--- config.mk ---
export PLATFORM = asap7
export DESIGN_NAME = sq_commit_scheduler
export DESIGN_NICKNAME = d
export VERILOG_FILES = /design/src/rtl/sq_commit_scheduler.sv
export SDC_FILE = /design/constraint.sdc
export NUM_CORES = 1
export LEC_CHECK = 0
export ABC_AREA = 1
export BUFFER_PORTS_ARGS = -buffer_cell BUFx2_ASAP7_75t_R
export CAP_MARGIN = 20
export CORE_MARGIN = 2
export CORE_UTILIZATION = 37
export CORNER = BC
export DETAILED_ROUTE_END_ITERATION = 7
export PLACE_DENSITY = 0.61
export SYNTH_ARGS = -nofsm -noshare
export SYNTH_HDL_FRONTEND = slang
export SYNTH_SLANG_ARGS = --single-unit
--- constraint.sdc ---
# times in ps, capacitances in fF
create_clock -name clock -period 220 [get_ports clock]
set_input_delay 11 -clock clock [delete_from_list [all_inputs] [get_ports clock]]
set_output_delay 11 -clock clock [all_outputs]
set_load 0.5 [all_outputs]
--- src/rtl/sq_commit_scheduler.sv ---
// Store-queue pointer/drain controller: tracks alloc (tail), ROB commit (cptr) and drain (head).
// Latency: one store presented per cycle from head; free pulse appears the cycle after the D-cache accepts.
// Backpressure: request held stable until st_req_ready; a miss parks in MISS_WAIT until refill_done.
//
// Ports:
//   clock, reset          rising-edge clock, asynchronous active-low reset
//   alloc_en/alloc_idx    dispatch allocation at tail; alloc_idx is the slot granted
//   retire_en             ROB commits the oldest uncommitted store
//   squash                drop all uncommitted entries (committed ones survive)
//   drain_hold            blocks new drain requests, not an outstanding one
//   st_req_*              D-cache store port (valid/ready, st_hit qualifies ready)
//   refill_done           miss for the pending store resolved
//   head_idx/tail_idx     circular pointers for the forwarding selector
//   sq_full/sq_empty      occupancy flags from the entry count
//   free_valid/free_idx   registered one-cycle release of a drained entry

`ifndef SQ_SIZE
`define SQ_SIZE 8
`endif

module sq_commit_scheduler #(
   parameter int N  = `SQ_SIZE,
   parameter int IW = $clog2(N)
) (
   input  logic          clock,
   input  logic          reset,
   input  logic          alloc_en,
   input  logic          retire_en,
   input  logic          squash,
   input  logic          drain_hold,
   input  logic          st_req_ready,
   input  logic          st_hit,
   input  logic          refill_done,
   output logic [IW-1:0] alloc_idx,
   output logic          sq_full,
   output logic          sq_empty,
   output logic [IW-1:0] head_idx,
   output logic [IW-1:0] tail_idx,
   output logic          st_req_valid,
   output logic [IW-1:0] st_req_idx,
   output logic          free_valid,
   output logic [IW-1:0] free_idx
);

   typedef enum logic [1:0] {
      IDLE      = 2'd0,
      REQ       = 2'd1,
      MISS_WAIT = 2'd2
   } state_t;

   localparam logic [IW:0] FULL_CNT = (IW+1)'(N);
   localparam logic [IW:0] ONE_CNT  = (IW+1)'(1);

   state_t        state;
   logic [IW-1:0] head;
   logic [IW-1:0] tail;
   logic [IW-1:0] cptr;
   logic [IW:0]   count;   // allocated entries, 0..N
   logic [IW:0]   ccnt;    // committed-but-not-drained entries, always <= count

   logic          do_alloc;
   logic          do_retire;
   logic          do_free;
   logic [IW-1:0] cptr_nxt;
   logic [IW:0]   ccnt_nxt;

   // Full/empty come from the count so head==tail is never ambiguous.
   assign sq_full      = (count == FULL_CNT);
   assign sq_empty     = (count == '0);
   assign head_idx     = head;
   assign tail_idx     = tail;
   assign alloc_idx    = tail;
   assign st_req_valid = (state == REQ);
   assign st_req_idx   = head;

   // Full is judged on registered state, so a free in the same cycle cannot make room.
   assign do_alloc  = alloc_en & ~sq_full & ~squash;
   assign do_retire = retire_en & (ccnt < count);
   assign do_free   = (state == REQ) & st_req_ready & st_hit;

   assign cptr_nxt = cptr + IW'(do_retire);
   assign ccnt_nxt = ccnt + (IW+1)'(do_retire) - (IW+1)'(do_free);

   always_ff @(posedge clock or negedge reset) begin
      if (!reset) begin
         state      <= IDLE;
         head       <= '0;
         tail       <= '0;
         cptr       <= '0;
         count      <= '0;
         ccnt       <= '0;
         free_valid <= 1'b0;
         free_idx   <= '0;
      end else begin
         head <= head + IW'(do_free);
         cptr <= cptr_nxt;
         ccnt <= ccnt_nxt;

         // Squash rewinds tail to the post-retire commit pointer; everything
         // committed (including a store in flight) stays queued.
         if (squash) begin
            tail  <= cptr_nxt;
            count <= ccnt_nxt;
         end else begin
            tail  <= tail + IW'(do_alloc);
            count <= count + (IW+1)'(do_alloc) - (IW+1)'(do_free);
         end

         free_valid <= do_free;
         if (do_free) begin
            free_idx <= head;
         end

         unique case (state)
            IDLE: begin
               if ((ccnt != '0) && !drain_hold) begin
                  state <= REQ;
               end
            end
            REQ: begin
               if (st_req_ready) begin
                  if (st_hit) begin
                     // Stay in REQ when another committed store remains, giving
                     // one store per cycle back-to-back.
                     if ((ccnt > ONE_CNT) && !drain_hold) begin
                        state <= REQ;
                     end else begin
                        state <= IDLE;
                     end
                  end else begin
                     state <= MISS_WAIT;
                  end
               end
            end
            MISS_WAIT: begin
               // Head is untouched while waiting, so the same entry is reissued.
               if (refill_done) begin
                  state <= REQ;
               end
            end
            default: state <= IDLE;
         endcase
      end
   end

endmodule

==> results of run 1 <==
==> critical path, stage by stage (launching register included) <==
cell         delay [ps]
DFFASRHQNx1          58
NAND2x1              17
NAND2x1              11
NAND2x2              10
AOI21x1              11
XOR2x1               20
OR2x2                20
FAx1                 16
XOR2x2               28
XOR2x2               24
AO21x1               13
==> kinds of logic after synthesis <==
kind of cell,after synthesis,share of synthesized area [%]
buffers and inverters,52,12.4
AOI/OAI and AO/OA,29,13.7
and+or+nand+nor,54,24.5
adders and majority gates,2,1.76
DFF,23,37.6
other,1,0.189
xor gates and xnor gates,14,9.81
==> repair_timing <==
item | 4_1_cts | 5_1_grt
pin swaps | 2 | 6
hold buffers | 4 | 0
setup buffers | 1 | 1
hold endpoints to repair | 24 | 0
endpoints found under the setup margin | 4 | 7
resized for setup | 1 | 3
==> sequential cells by signal, summed over array words and instances, names as in the netlist <==
signal	flops
alloc_idx	3
ccnt	4
count	4
cptr	3
free_idx	3
free_valid	1
head_idx	3
state	2
==> per-layer routing <==
layer  up-vias  global-route usage, %  wire [um]
M5           0                   1.24         20
M1         652                      -          -
M6           0                      0          0
M7           -                      0          0
M2         806                   7.27        153
M3          62                   7.64        197
M4          22                   1.41         27
==> cell usage after synthesis <==
| cell | instances |
|---|---|
| INVx4 | 1 |
| AO32x1 | 1 |
| AND2x2 | 3 |
| OA21x2 | 2 |
| NAND2x1 | 18 |
| INVx2 | 4 |
| OR2x2 | 1 |
| BUFx4f | 2 |
| XOR2x2 | 10 |
| XOR2x1 | 2 |
| NAND2x2 | 4 |
| INVx1 | 35 |
| AOI22x1 | 1 |
| AOI21x1 | 5 |
| AOI211x1 | 1 |
| NAND3x1 | 3 |
| BUFx2 | 7 |
| AO21x1 | 10 |
| NOR2x1 | 13 |
| OAI21x1 | 8 |
| TIEHIx1 | 1 |
| AND3x1 | 6 |
| NAND3x2 | 1 |
| DFFASRHQNx1 | 23 |
| XNOR2x2 | 2 |
| NOR2x2 | 4 |
| AO22x2 | 1 |
| FAx1 | 2 |
| NOR3x1 | 1 |
| INVx3 | 2 |
| BUFx6f | 1 |
==> power by group through the flow <==
stage	logic, uW	clock network, uW	registers [uW]
floorplan	655	0	359
detailed placement	921	0	358
global placement	917	0	356
CTS	939	74.4	354
global route	1000	79.5	352
finish	955	72.9	347
==> stage by stage <==
stage                     TNS [ps]  utilization [%]  hold WS, ps  std cells
final                        -50.3             52.4         1.05        315
after global routing         -74.4             52.4        0.641        315
after CTS                    -49.9             51.9        0.716        314
after detailed placement     -46.6             50.7         24.7        305
after global placement       -42.1             50.7         24.2        305
after floorplan              -50.1                -        -5.90        197
==> cells in the final DEF, fill, tap and decap left out <==
| cell type | synthesis | routed |
|---|---|---|
| AND2x2 | 3 | 3 |
| DFFASRHQNx1 | 23 | 23 |
| AOI22x1 | 1 | 1 |
| AOI211x1 | 1 | 1 |
| FAx1 | 2 | 2 |
| XOR2x1 | 2 | 2 |
| OAI21x1 | 8 | 8 |
| NAND2x1 | 18 | 18 |
| AO22x2 | 1 | 1 |
| AND3x1 | 6 | 6 |
| OA21x2 | 2 | 2 |
| XOR2x2 | 10 | 10 |
| BUFx2 | 7 | 35 |
| INVx4 | 1 | 1 |
| BUFx3 | 0 | 33 |
| INVx3 | 2 | 2 |
| AO32x1 | 1 | 1 |
| INVx2 | 4 | 5 |
| NAND3x2 | 1 | 1 |
| NAND3x1 | 3 | 3 |
| NOR3x1 | 1 | 1 |
| XNOR2x2 | 2 | 2 |
| OR2x2 | 1 | 1 |
| INVx1 | 35 | 34 |
| NAND2x2 | 4 | 4 |
| AOI21x1 | 5 | 5 |
| NOR2x1 | 13 | 12 |
| BUFx6f | 1 | 4 |
| AO21x1 | 10 | 10 |
| TIEHIx1 | 1 | 23 |
| NOR2x2 | 4 | 5 |
==> cell type report <==
cell class                 count  area (um^2)  share of cell area (%)
clock buffer                   4        0.292                   0.941
multi-input combinational     99         11.6                    37.4
timing repair buffer          68         5.73                    18.5
tie                           23         1.01                    3.25
tap                           56         1.63                    5.27
sequential                    23         8.72                    28.1
inverter                      42         2.01                    6.49
==> how the worst min path moves through the flow <==
stage / slack [ps] / from / to / cells past startpoint
2_1_floorplan: -6 / reset / alloc_idx[0]$_DFF_PN0_ / 0
3_5_place_dp: 25 / reset / head_idx[1]$_DFF_PN0_ / 1
3_3_place_gp: 24 / reset / free_idx[0]$_DFFE_PN0P_ / 1
6_report: 1 / squash / count[3]$_DFF_PN0_ / 3
5_1_grt: 0.6 / squash / count[3]$_DFF_PN0_ / 3
4_1_cts: 0.7 / squash / count[3]$_DFF_PN0_ / 3
==> metrics.log, run 1 <==
INFO  metric finish.net_count = 271
INFO  metric worstSetupStartpointType = flip-flop
INFO  metric layout_setup_ws = -24.7 ps
INFO  metric synth.top_cell.area_share = 37.6%
INFO  metric detail_route.wirelength = 399 um
INFO  metric ff_to_ff_setup_slack = -25 ps
INFO  metric timing.final.hold_violations = 0
INFO  metric drt-wirelength-per-cell = 1.27 um
INFO  metric buffer_ports.inserted = 27
INFO  metric initialDrtViolationCount = 53
INFO  metric number_of_antenna_diodes = 0
INFO  metric dpl_cell_area = 30.0 um^2
INFO  metric cp-startpoint = ccnt[3]$_DFF_PN0_
INFO  metric gp_congestion = 0.557
INFO  metric synth_largest_area_cell = DFFASRHQNx1
INFO  metric p_total = 1370 uW
INFO  metric largest_net_degree_at_the_start_of_global_routing = 24
INFO  metric drt_pre_antenna_iters = 4
INFO  metric global_route_usage_over_all_layers = 3.63%
INFO  metric power.ir.vdd_worst = 8.54 mV
INFO  metric cts_inserted_buffers = 3
INFO  metric initial_core_util = 39.2%
INFO  metric min_period = 245 ps
INFO  metric pre_cts_ws = -23.7 ps
INFO  metric violated_checks = negative setup slack
INFO  metric end_kind = flip-flop
INFO  metric power_density = 44,400 nW/um^2
INFO  metric worst_ep_arrival_time = 268 ps
INFO  metric final_max_slew_viol_count = 0
INFO  metric yosys_warnings = 1
INFO  metric holdCritPathClass = input port to flip-flop
INFO  metric max_slew.worst_pin.slew = 73.6 ps
INFO  metric first_pass_grt_wire_length = 672 um
INFO  metric layout.filler_cells = 325
INFO  metric power.internal = 828 uW
INFO  metric worst-setup-path-type = flip-flop to flip-flop
INFO  metric final_cell_area = 31.0 um^2
INFO  metric ctsHtreeMaxLevel = 1
INFO  metric die_width = 11.9 um
INFO  metric max-cap-violations = 0
INFO  metric worstSetupEndpoint = count[2]$_DFF_PN0_
INFO  metric antenna_violating_nets_post_route = 0
INFO  metric seq_power_share = 25.2%
INFO  metric floorplan.die_area = 142 um^2
INFO  metric timing.final.crit_share = 111%
INFO  metric crit_required = 243 ps
INFO  metric io-pin-count = 28
INFO  metric placeableCoreArea = 59.2 um^2
INFO  metric final_layout_size_suffix_gt1_share = 42.1%
INFO  metric area.growth.synth_to_final = 33.6%
INFO  metric vias_in_the_first_global_route = 1,553
INFO  metric synth_cell_types = 31
INFO  metric insertion_delay = 36 ps
INFO  metric rsz_0062_raised_after_global_routing = true
INFO  metric placement_rows = 28
INFO  metric synth.top_cells.by_area = DFFASRHQNx1, XOR2x2, NAND2x1, INVx1, NOR2x1
INFO  metric tritoncts = built
INFO  metric cts_max_path_buffers = 2
INFO  metric r2r-end = count[2]$_DFF_PN0_
INFO  metric synth-seq-cells = 23
INFO  metric skew = 3.71 ps
INFO  metric synth.cell_area = 23.2 um^2
INFO  metric fp.dieH = 11.9 um
INFO  metric detailroute.via_count = 1,542
INFO  metric combinational_share_of_power = 69.5%
INFO  metric crit_fanout = 4
INFO  metric routed_via_density = 4.90
INFO  metric path_clk_slew = 30 ps
INFO  metric grt_overflow_total = 0
INFO  metric switching_share = 39.8%
INFO  metric max_clock_freq = 4090 MHz
INFO  metric net-switching-power = 547 uW
INFO  metric rr_startpoint = ccnt[3]$_DFF_PN0_
INFO  metric numClockSinks = 23
INFO  metric cts_root_buffer = BUFx2
INFO  metric final_setup_violation_count = 3
INFO  metric synth_seq_area_share = 37.6%
INFO  metric timing.slew.headroom = 77.0%
INFO  metric outcome = complete, but fails checks
INFO  metric postSynthCellCount = 175
INFO  metric dp_hpwl = 340 um
INFO  metric power.static_leakage = 0.0168 uW
INFO  metric reg2reg_depth = 10
INFO  metric clock_power_share = 5.3%
INFO  metric post_synth.cell_area_avg = 0.133 um^2
INFO  metric drc = 0
No activity file was read; power rests on OpenSTA's default activity.
==> inputs of run 2 (changes only) <==
--- a/config.mk
+++ b/config.mk
@@ -6,13 +6,13 @@
 export NUM_CORES = 1
 export LEC_CHECK = 0
 export ABC_AREA = 1
-export BUFFER_PORTS_ARGS = -buffer_cell BUFx2_ASAP7_75t_R
 export CAP_MARGIN = 20
 export CORE_MARGIN = 2
 export CORE_UTILIZATION = 37
 export CORNER = BC
 export DETAILED_ROUTE_END_ITERATION = 7
-export PLACE_DENSITY = 0.61
+export DONT_BUFFER_PORTS = 1
+export PLACE_DENSITY = 0.56
 export SYNTH_ARGS = -nofsm -noshare
 export SYNTH_HDL_FRONTEND = slang
 export SYNTH_SLANG_ARGS = --single-unit
==> run 2 against run 1 <==
The run ends with negative hold slack, negative setup slack unresolved. Total power decreased by 2.8%. Sequential cell count unchanged. Sequential share of layout area is 1.5 points higher. Design area decreased by 5.0%. Maximum frequency up 0.26%. Worst hold slack got worse by 36 ps. Utilization shrank 2.6 points. Highest routed layer unchanged.
==> metrics.log, run 2 (synthesis gave the netlist of run 1 again) <==
INFO  metric worst_ep_arrival_time = 272 ps (was 268 ps)
INFO  metric max_clock_freq = 4100 MHz (was 4090 MHz)
INFO  metric wl_m3 = 225 um (was 197 um)
INFO  metric cts_max_path_buffers = 2 (unchanged)
INFO  metric path_clk_slew = 32 ps (was 30 ps)
INFO  metric mostFrequentLayoutCells = BUFx3, INVx1, DFFASRHQNx1, TIEHIx1, NAND2x1 (was BUFx2, INVx1, BUFx3)
INFO  metric switching_share = 40.7% (was 39.8%)
INFO  metric layout_setup_ws = -24.1 ps (was -24.7 ps)
INFO  metric power_density = 45,400 nW/um^2 (was 44,400 nW/um^2)
INFO  metric routed_via_density = 5.23 (was 4.90)
INFO  metric antenna_violating_nets_post_route = 0 (unchanged)
INFO  metric rsz_0062_raised_after_global_routing = true (unchanged)
INFO  metric die_width = 11.9 um (unchanged)
INFO  metric detail_route.wirelength = 411 um (was 399 um)
INFO  metric finish.net_count = 251 (was 271)
INFO  metric timing.slew.headroom = 76.9% (was 77.0%)
INFO  metric buffer_ports.inserted = 0 (was 27)
INFO  metric skew = 3.28 ps (was 3.71 ps)
INFO  metric combinational_share_of_power = 68.1% (was 69.5%)
INFO  metric placeableCoreArea = 59.2 um^2 (unchanged)
INFO  metric gp_congestion = 0.577 (was 0.557)
INFO  metric power.static_leakage = 0.0158 uW (was 0.0168 uW)
INFO  metric crit_fanout = 4 (unchanged)
INFO  metric cts_inserted_buffers = 3 (unchanged)
INFO  metric layout.filler_cells = 317 (was 325)
INFO  metric final_layout_size_suffix_gt1_share = 36.8% (was 42.1%)
INFO  metric floorplan.die_area = 142 um^2 (unchanged)
INFO  metric initialDrtViolationCount = 4 (was 53)
INFO  metric area.growth.synth_to_final = 27.0% (was 33.6%)
INFO  metric final_max_slew_viol_count = 0 (unchanged)
INFO  metric detailroute.via_count = 1,542 (unchanged)
INFO  metric crit_required = 248 ps (was 243 ps)
INFO  metric drt_pre_antenna_iters = 2 (was 4)
INFO  metric numClockSinks = 23 (unchanged)
INFO  metric insertion_delay = 37 ps (was 36 ps)
INFO  metric max-cap-violations = 0 (unchanged)
INFO  metric drc = 0 (unchanged)
INFO  metric power.ir.vdd_worst = 7.44 mV (was 8.54 mV)
INFO  metric holdCritPathClass = input port to flip-flop (unchanged)
INFO  metric placement_rows = 28 (unchanged)
INFO  metric io-pin-count = 28 (unchanged)
INFO  metric power.internal = 792 uW (was 828 uW)
INFO  metric fp.dieH = 11.9 um (unchanged)
INFO  metric end_kind = flip-flop (unchanged)
INFO  metric worst-setup-path-type = flip-flop to flip-flop (unchanged)
INFO  metric tritoncts = built (unchanged)
INFO  metric seq_power_share = 26.2% (was 25.2%)
INFO  metric number_of_antenna_diodes = 0 (unchanged)
INFO  metric largest_net_degree_at_the_start_of_global_routing = 24 (unchanged)
INFO  metric mostFrequentLayoutCell = BUFx3 (was BUFx2)
INFO  metric path_cells = INVx2 > NAND2x1 > NAND2x1 > NAND2x2 > AOI21x1 > XOR2x1 > OR2x2 > FAx1 > XOR2x2 > XOR2x2 > AO21x1 (was NAND2x1 > NAND2x1 > NAND2x2 > AOI21x1 > XOR2x1 > OR2x2 > FAx1 > XOR2x2 > XOR2x2 > AO21x1)
INFO  metric ctsHtreeMaxLevel = 1 (unchanged)
INFO  metric outcome = complete, but fails checks (unchanged)
INFO  metric timing.final.hold_violations = 7 (was 0)
INFO  metric clock_power_share = 5.7% (was 5.3%)
INFO  metric routed-wl-m4 = 26 um (was 27 um)
INFO  metric grt_overflow_total = 0 (unchanged)
INFO  metric m2Wirelength = 143 um (was 153 um)
INFO  metric global_route_usage_over_all_layers = 3.77% (was 3.63%)
INFO  metric timing.critical_path.slowest_stage_cell = DFFASRHQNx1 (unchanged)
INFO  metric violated_checks = negative hold slack, negative setup slack (was negative setup slack)
INFO  metric critPathMaxStageDelay = 58 ps (about the same)
INFO  metric dp_hpwl = 341 um (was 340 um)
INFO  metric drt-wirelength-per-cell = 1.39 um (was 1.27 um)
INFO  metric cts.hold.buffers_added = 10 (was 4)
INFO  metric min_period = 244 ps (was 245 ps)
INFO  metric net-switching-power = 544 uW (was 547 uW)
INFO  metric first_pass_grt_wire_length = 690 um (was 672 um)
INFO  metric p_total = 1340 uW (was 1370 uW)
INFO  metric timing.final.crit_share = 111% (about the same)
INFO  metric initial_core_util = 39.2% (unchanged)
INFO  metric vias_in_the_first_global_route = 1,555 (was 1,553)
INFO  metric worst_hold_slack = -35.2 ps (was 1.05 ps)
INFO  metric cts_root_buffer = BUFx2 (unchanged)
INFO  metric timing.setup.tns = -50.0 ps (was -50.3 ps)
INFO  metric final_setup_violation_count = 3 (unchanged)
INFO  metric max_slew.worst_pin.slew = 73.9 ps (was 73.6 ps)
INFO  metric worstSetupStartpointType = flip-flop (unchanged)
INFO  metric reg_top3 = ccnt: 4 flops, count: 4 flops (unchanged)
==> run 2: stage by stage <==
stage                     utilization (%)  cell area (um^2)  worst slack [ps]  cells
after floorplan                         -              24.2             -26.6    197
after global placement               47.1              27.9             -22.5    276
after detailed placement             47.1              27.9             -25.1    276
after CTS                            49.1              29.1             -26.7    291
after global routing                 49.8              29.5             -32.7    295
final                                49.8              29.5             -24.1    295
==> run 2: area by class of cell <==
type / count / area (um^2) / share of cell area [%]
Multi-Input combinational cell: 99 / 11.5 / 39.2
Timing Repair Buffer: 48 / 4.23 / 14.4
Sequential cell: 23 / 8.72 / 29.6
Clock buffer: 3 / 0.219 / 0.743
Clock inverter: 1 / 0.0875 / 0.297
Tap cell: 56 / 1.63 / 5.54
Inverter: 42 / 2.01 / 6.83
Tie cell: 23 / 1.01 / 3.42
==> run 2: final timing paths <==
path / from / endpoint / slack [ps] / cells after the start
min: squash / count[3]$_DFF_PN0_ / -35 / 1
min in group asynchronous: reset / free_idx[2]$_DFFE_PN0P_ / 2 / 3
max reg2reg: count[3]$_DFF_PN0_ / count[2]$_DFF_PN0_ / -24 / 11
min reg2reg: free_idx[2]$_DFFE_PN0P_ / free_idx[2]$_DFFE_PN0P_ / 50 / 2
max in group asynchronous: reset / count[1]$_DFF_PN0_ / 199 / 3
max: count[3]$_DFF_PN0_ / count[2]$_DFF_PN0_ / -24 / 11
==> run 2: metal layers <==
layer	GRT usage (%)	share of wire (%)
M7	0	0
M6	0	0
M5	0.767	3.9
M4	1.64	6.3
M3	8.65	55
M2	7.04	35
==> run 2: power by group through the flow <==
stage,Combinational (uW),Clock [uW],Sequential [uW]
final,910,76.1,350
after global placement,833,0,355
after global routing,953,80.7,356
after CTS,893,77.0,351
after detailed placement,840,0,357
after floorplan,655,0,359
==> run 2: critical path: cells and delay by family (launching register included) <==
kind                     cells  cell delay [ps]
AO/OA/AOI/OAI                2               25
XOR/XNOR                     3               73
adder cells (fa/ha/maj)      1               16
buffers and inverters        1               10
flip-flops                   1               58
AND/OR/NAND/NOR              4               52
==> run 2: timing repair <==
action	CTS	global route
pin swaps	3	2
endpoints found under the setup margin	4	7
gates resized for setup	2	1
endpoints found under the hold margin	33	7
setup buffers	1	4
gates cloned	0	0
==> inputs of run 3 (changes only) <==
--- a/config.mk
+++ b/config.mk
@@ -7,7 +7,6 @@
 export LEC_CHECK = 0
 export ABC_AREA = 1
 export CAP_MARGIN = 20
-export CORE_MARGIN = 2
 export CORE_UTILIZATION = 37
 export CORNER = BC
 export DETAILED_ROUTE_END_ITERATION = 7
==> run 3 against run 2 <==
The flow still finishes with violations (negative hold slack, negative setup slack). Sequential power is essentially flat. Routed wire length down 8.8%. Total power fell by 0.82%. Design area increased by 0.20%. Largest cell class unchanged. Highest routed layer unchanged.
==> metrics.log, run 3 (synthesis gave the netlist of run 1 again) <==
INFO  metric layout_setup_ws = -24.0 ps (was -24.1 ps)
INFO  metric placement_rows = 29 (was 28)
INFO  metric placeableCoreArea = 61.7 um^2 (was 59.2 um^2)
INFO  metric insertion_delay = 36 ps (was 37 ps)
INFO  metric grt_overflow_total = 0 (unchanged)
INFO  metric path_clk_slew = 28 ps (was 32 ps)
INFO  metric number_of_antenna_diodes = 0 (unchanged)
INFO  metric buffer_ports.inserted = 0 (unchanged)
INFO  metric power.static_leakage = 0.0158 uW (about the same)
INFO  metric timing.critical_path.slowest_stage_cell = DFFASRHQNx1 (unchanged)
INFO  metric path_cells = INVx2 > NAND2x1 > NAND2x1 > NAND2x2 > AOI21x1 > XOR2x1 > OR2x2 > FAx1 > XOR2x2 > XOR2x2 > AO21x1 (unchanged)
INFO  metric detail_route.wirelength = 375 um (was 411 um)
INFO  metric max-cap-violations = 0 (unchanged)
INFO  metric largest_net_degree_at_the_start_of_global_routing = 24 (unchanged)
INFO  metric fp.dieH = 9.92 um (was 11.9 um)
INFO  metric p_total = 1330 uW (was 1340 uW)
INFO  metric tritoncts = built (unchanged)
INFO  metric initialDrtViolationCount = 19 (was 4)
INFO  metric vias_in_the_first_global_route = 1,427 (was 1,555)
INFO  metric rsz_0062_raised_after_global_routing = true (unchanged)
INFO  metric worst_ep_arrival_time = 269 ps (was 272 ps)
INFO  metric worst-setup-path-type = flip-flop to flip-flop (unchanged)
INFO  metric ff_to_ff_setup_slack = -24 ps (about the same)
INFO  metric numClockSinks = 23 (unchanged)
INFO  metric final_cell_area = 29.5 um^2 (about the same)
INFO  metric global_route_usage_over_all_layers = 4.84% (was 3.77%)
INFO  metric cts_root_buffer = BUFx2 (unchanged)
INFO  metric io-pin-count = 28 (unchanged)
INFO  metric gp_congestion = 0.538 (was 0.577)
INFO  metric first_pass_grt_wire_length = 623 um (was 690 um)
INFO  metric final_layout_size_suffix_gt1_share = 36.8% (unchanged)
INFO  metric max_clock_freq = 4100 MHz (about the same)
INFO  metric area.growth.synth_to_final = 27.2% (was 27.0%)
INFO  metric final_max_slew_viol_count = 0 (unchanged)
INFO  metric cts_max_path_buffers = 2 (unchanged)
INFO  metric drt-wirelength-per-cell = 1.26 um (was 1.39 um)
INFO  metric cts_inserted_buffers = 3 (unchanged)
INFO  metric cts.hold.buffers_added = 9 (was 10)
INFO  metric routed_via_density = 4.95 (was 5.23)
INFO  metric holdCritPathClass = input port to flip-flop (unchanged)
INFO  metric layout.filler_cells = 355 (was 317)
INFO  metric worst_hold_slack = -31.9 ps (was -35.2 ps)
INFO  metric power_density = 44,900 nW/um^2 (was 45,400 nW/um^2)
INFO  metric ctsHtreeMaxLevel = 1 (unchanged)
INFO  metric crit_required = 245 ps (was 248 ps)
INFO  metric timing.final.crit_share = 111% (about the same)
INFO  metric dpl_cell_area = 28.1 um^2 (was 27.9 um^2)
INFO  metric drt_pre_antenna_iters = 2 (unchanged)
INFO  metric die_width = 9.92 um (was 11.9 um)
INFO  metric critical_path.n_buffers_inverters = 1 (unchanged)
INFO  metric drc = 0 (unchanged)
INFO  metric timing.slew.headroom = 75.4% (was 76.9%)
INFO  metric initial_core_util = 37.6% (was 39.2%)
INFO  metric crit_fanout = 4 (unchanged)
INFO  metric detailroute.via_count = 1,471 (was 1,542)
INFO  metric power.ir.vdd_worst = 8.30 mV (was 7.44 mV)
INFO  metric worstSetupStartpointType = flip-flop (unchanged)
INFO  metric dp_hpwl = 297 um (was 341 um)
INFO  metric floorplan.die_area = 98.3 um^2 (was 142 um^2)
INFO  metric final_setup_violation_count = 3 (unchanged)
INFO  metric outcome = complete, but fails checks (unchanged)
INFO  metric end_kind = flip-flop (unchanged)
INFO  metric mostFrequentLayoutCell = BUFx3 (unchanged)
INFO  metric antenna_violating_nets_post_route = 0 (unchanged)
INFO  metric critPathMaxStageDelay = 58 ps (about the same)
INFO  metric critical-path-top-delay-family = XOR/XNOR gates (unchanged)
INFO  metric timing.final.hold_violations = 7 (unchanged)
INFO  metric min_period = 244 ps (about the same)
INFO  metric skew = 3.72 ps (was 3.28 ps)
INFO  metric max_slew.worst_pin.slew = 78.8 ps (was 73.9 ps)
INFO  metric violated_checks = negative hold slack, negative setup slack (unchanged)
INFO  metric mostFrequentLayoutCells = BUFx3, INVx1, DFFASRHQNx1, TIEHIx1, NAND2x1 (unchanged)
INFO  metric finish.net_count = 251 (unchanged)
INFO  metric reg_top3 = ccnt: 4 flops, count: 4 flops (unchanged)
==> run 3: changes by cell type in the layout (fill, tap and decap cells not counted) <==
cell | previous run | this run
BUFx3 | 35 | 36
INVx4 | 2 | 1
==> run 3: worst register-to-register path, stage by stage, from the launching register on <==
cell,delay [ps]
DFFASRHQNx1,58
INVx2,10
NAND2x1,10
NAND2x1,11
NAND2x2,10
AOI21x1,11
XOR2x1,21
OR2x2,20
FAx1,16
XOR2x2,28
XOR2x2,24
AO21x1,13
==> run 3: power breakdown <==
part | internal [uW] | switching [uW]
logic | 492 | 412
registers | 280 | 69.0
clock network | 24.5 | 48.1
==> run 3: final timing paths <==
| check | to | start | cells past startpoint |
|---|---|---|---|
| max | count[2]$_DFF_PN0_ | count[3]$_DFF_PN0_ | 11 |
| min | count[3]$_DFF_PN0_ | squash | 1 |
| max reg2reg | count[2]$_DFF_PN0_ | count[3]$_DFF_PN0_ | 11 |
| min reg2reg | free_idx[1]$_DFFE_PN0P_ | free_idx[1]$_DFFE_PN0P_ | 2 |
| max in group asynchronous | ccnt[2]$_DFF_PN0_ | reset | 3 |
| min in group asynchronous | state[1]$_DFFE_PN0P_ | reset | 3 |
==> run 3: routing by layer <==
layer,track usage (%),vias to the layer above,wire length [um]
M7,0,-,0
M6,0,0,0
M5,1.38,0,15
M4,1.70,26,25
M3,9.96,57,188
M2,10.5,776,145
M1,-,612,-
==> run 3: what timing repair did <==
action	in CTS	in global routing
pin swaps	1	5
endpoints found under the setup margin	4	6
endpoints found under the hold margin	32	7
setup buffers	0	4
resized for setup	0	3
==> run 3: stage by stage <==
stage,TNS (ps),std cells,worst slack (ps),util [%]
6_report,-44.8,297,-24.0,47.8
5_1_grt,-77.9,297,-30.4,47.8
4_1_cts,-52.7,293,-25.5,47.0
3_5_place_dp,-44.0,280,-22.6,45.5
3_3_place_gp,-36.4,280,-19.9,45.5
2_1_floorplan,-50.1,197,-26.6,-
==> run 3: area by class of cell <==
type	count	area [um^2]	area share, %
tie	23	1.01	3.41
inverter	42	2.01	6.82
timing repair buffer	48	4.24	14.4
sequential	23	8.72	29.5
clock buffer	4	0.292	0.988
multi-input combinational	99	11.5	39.1
tap	58	1.69	5.73
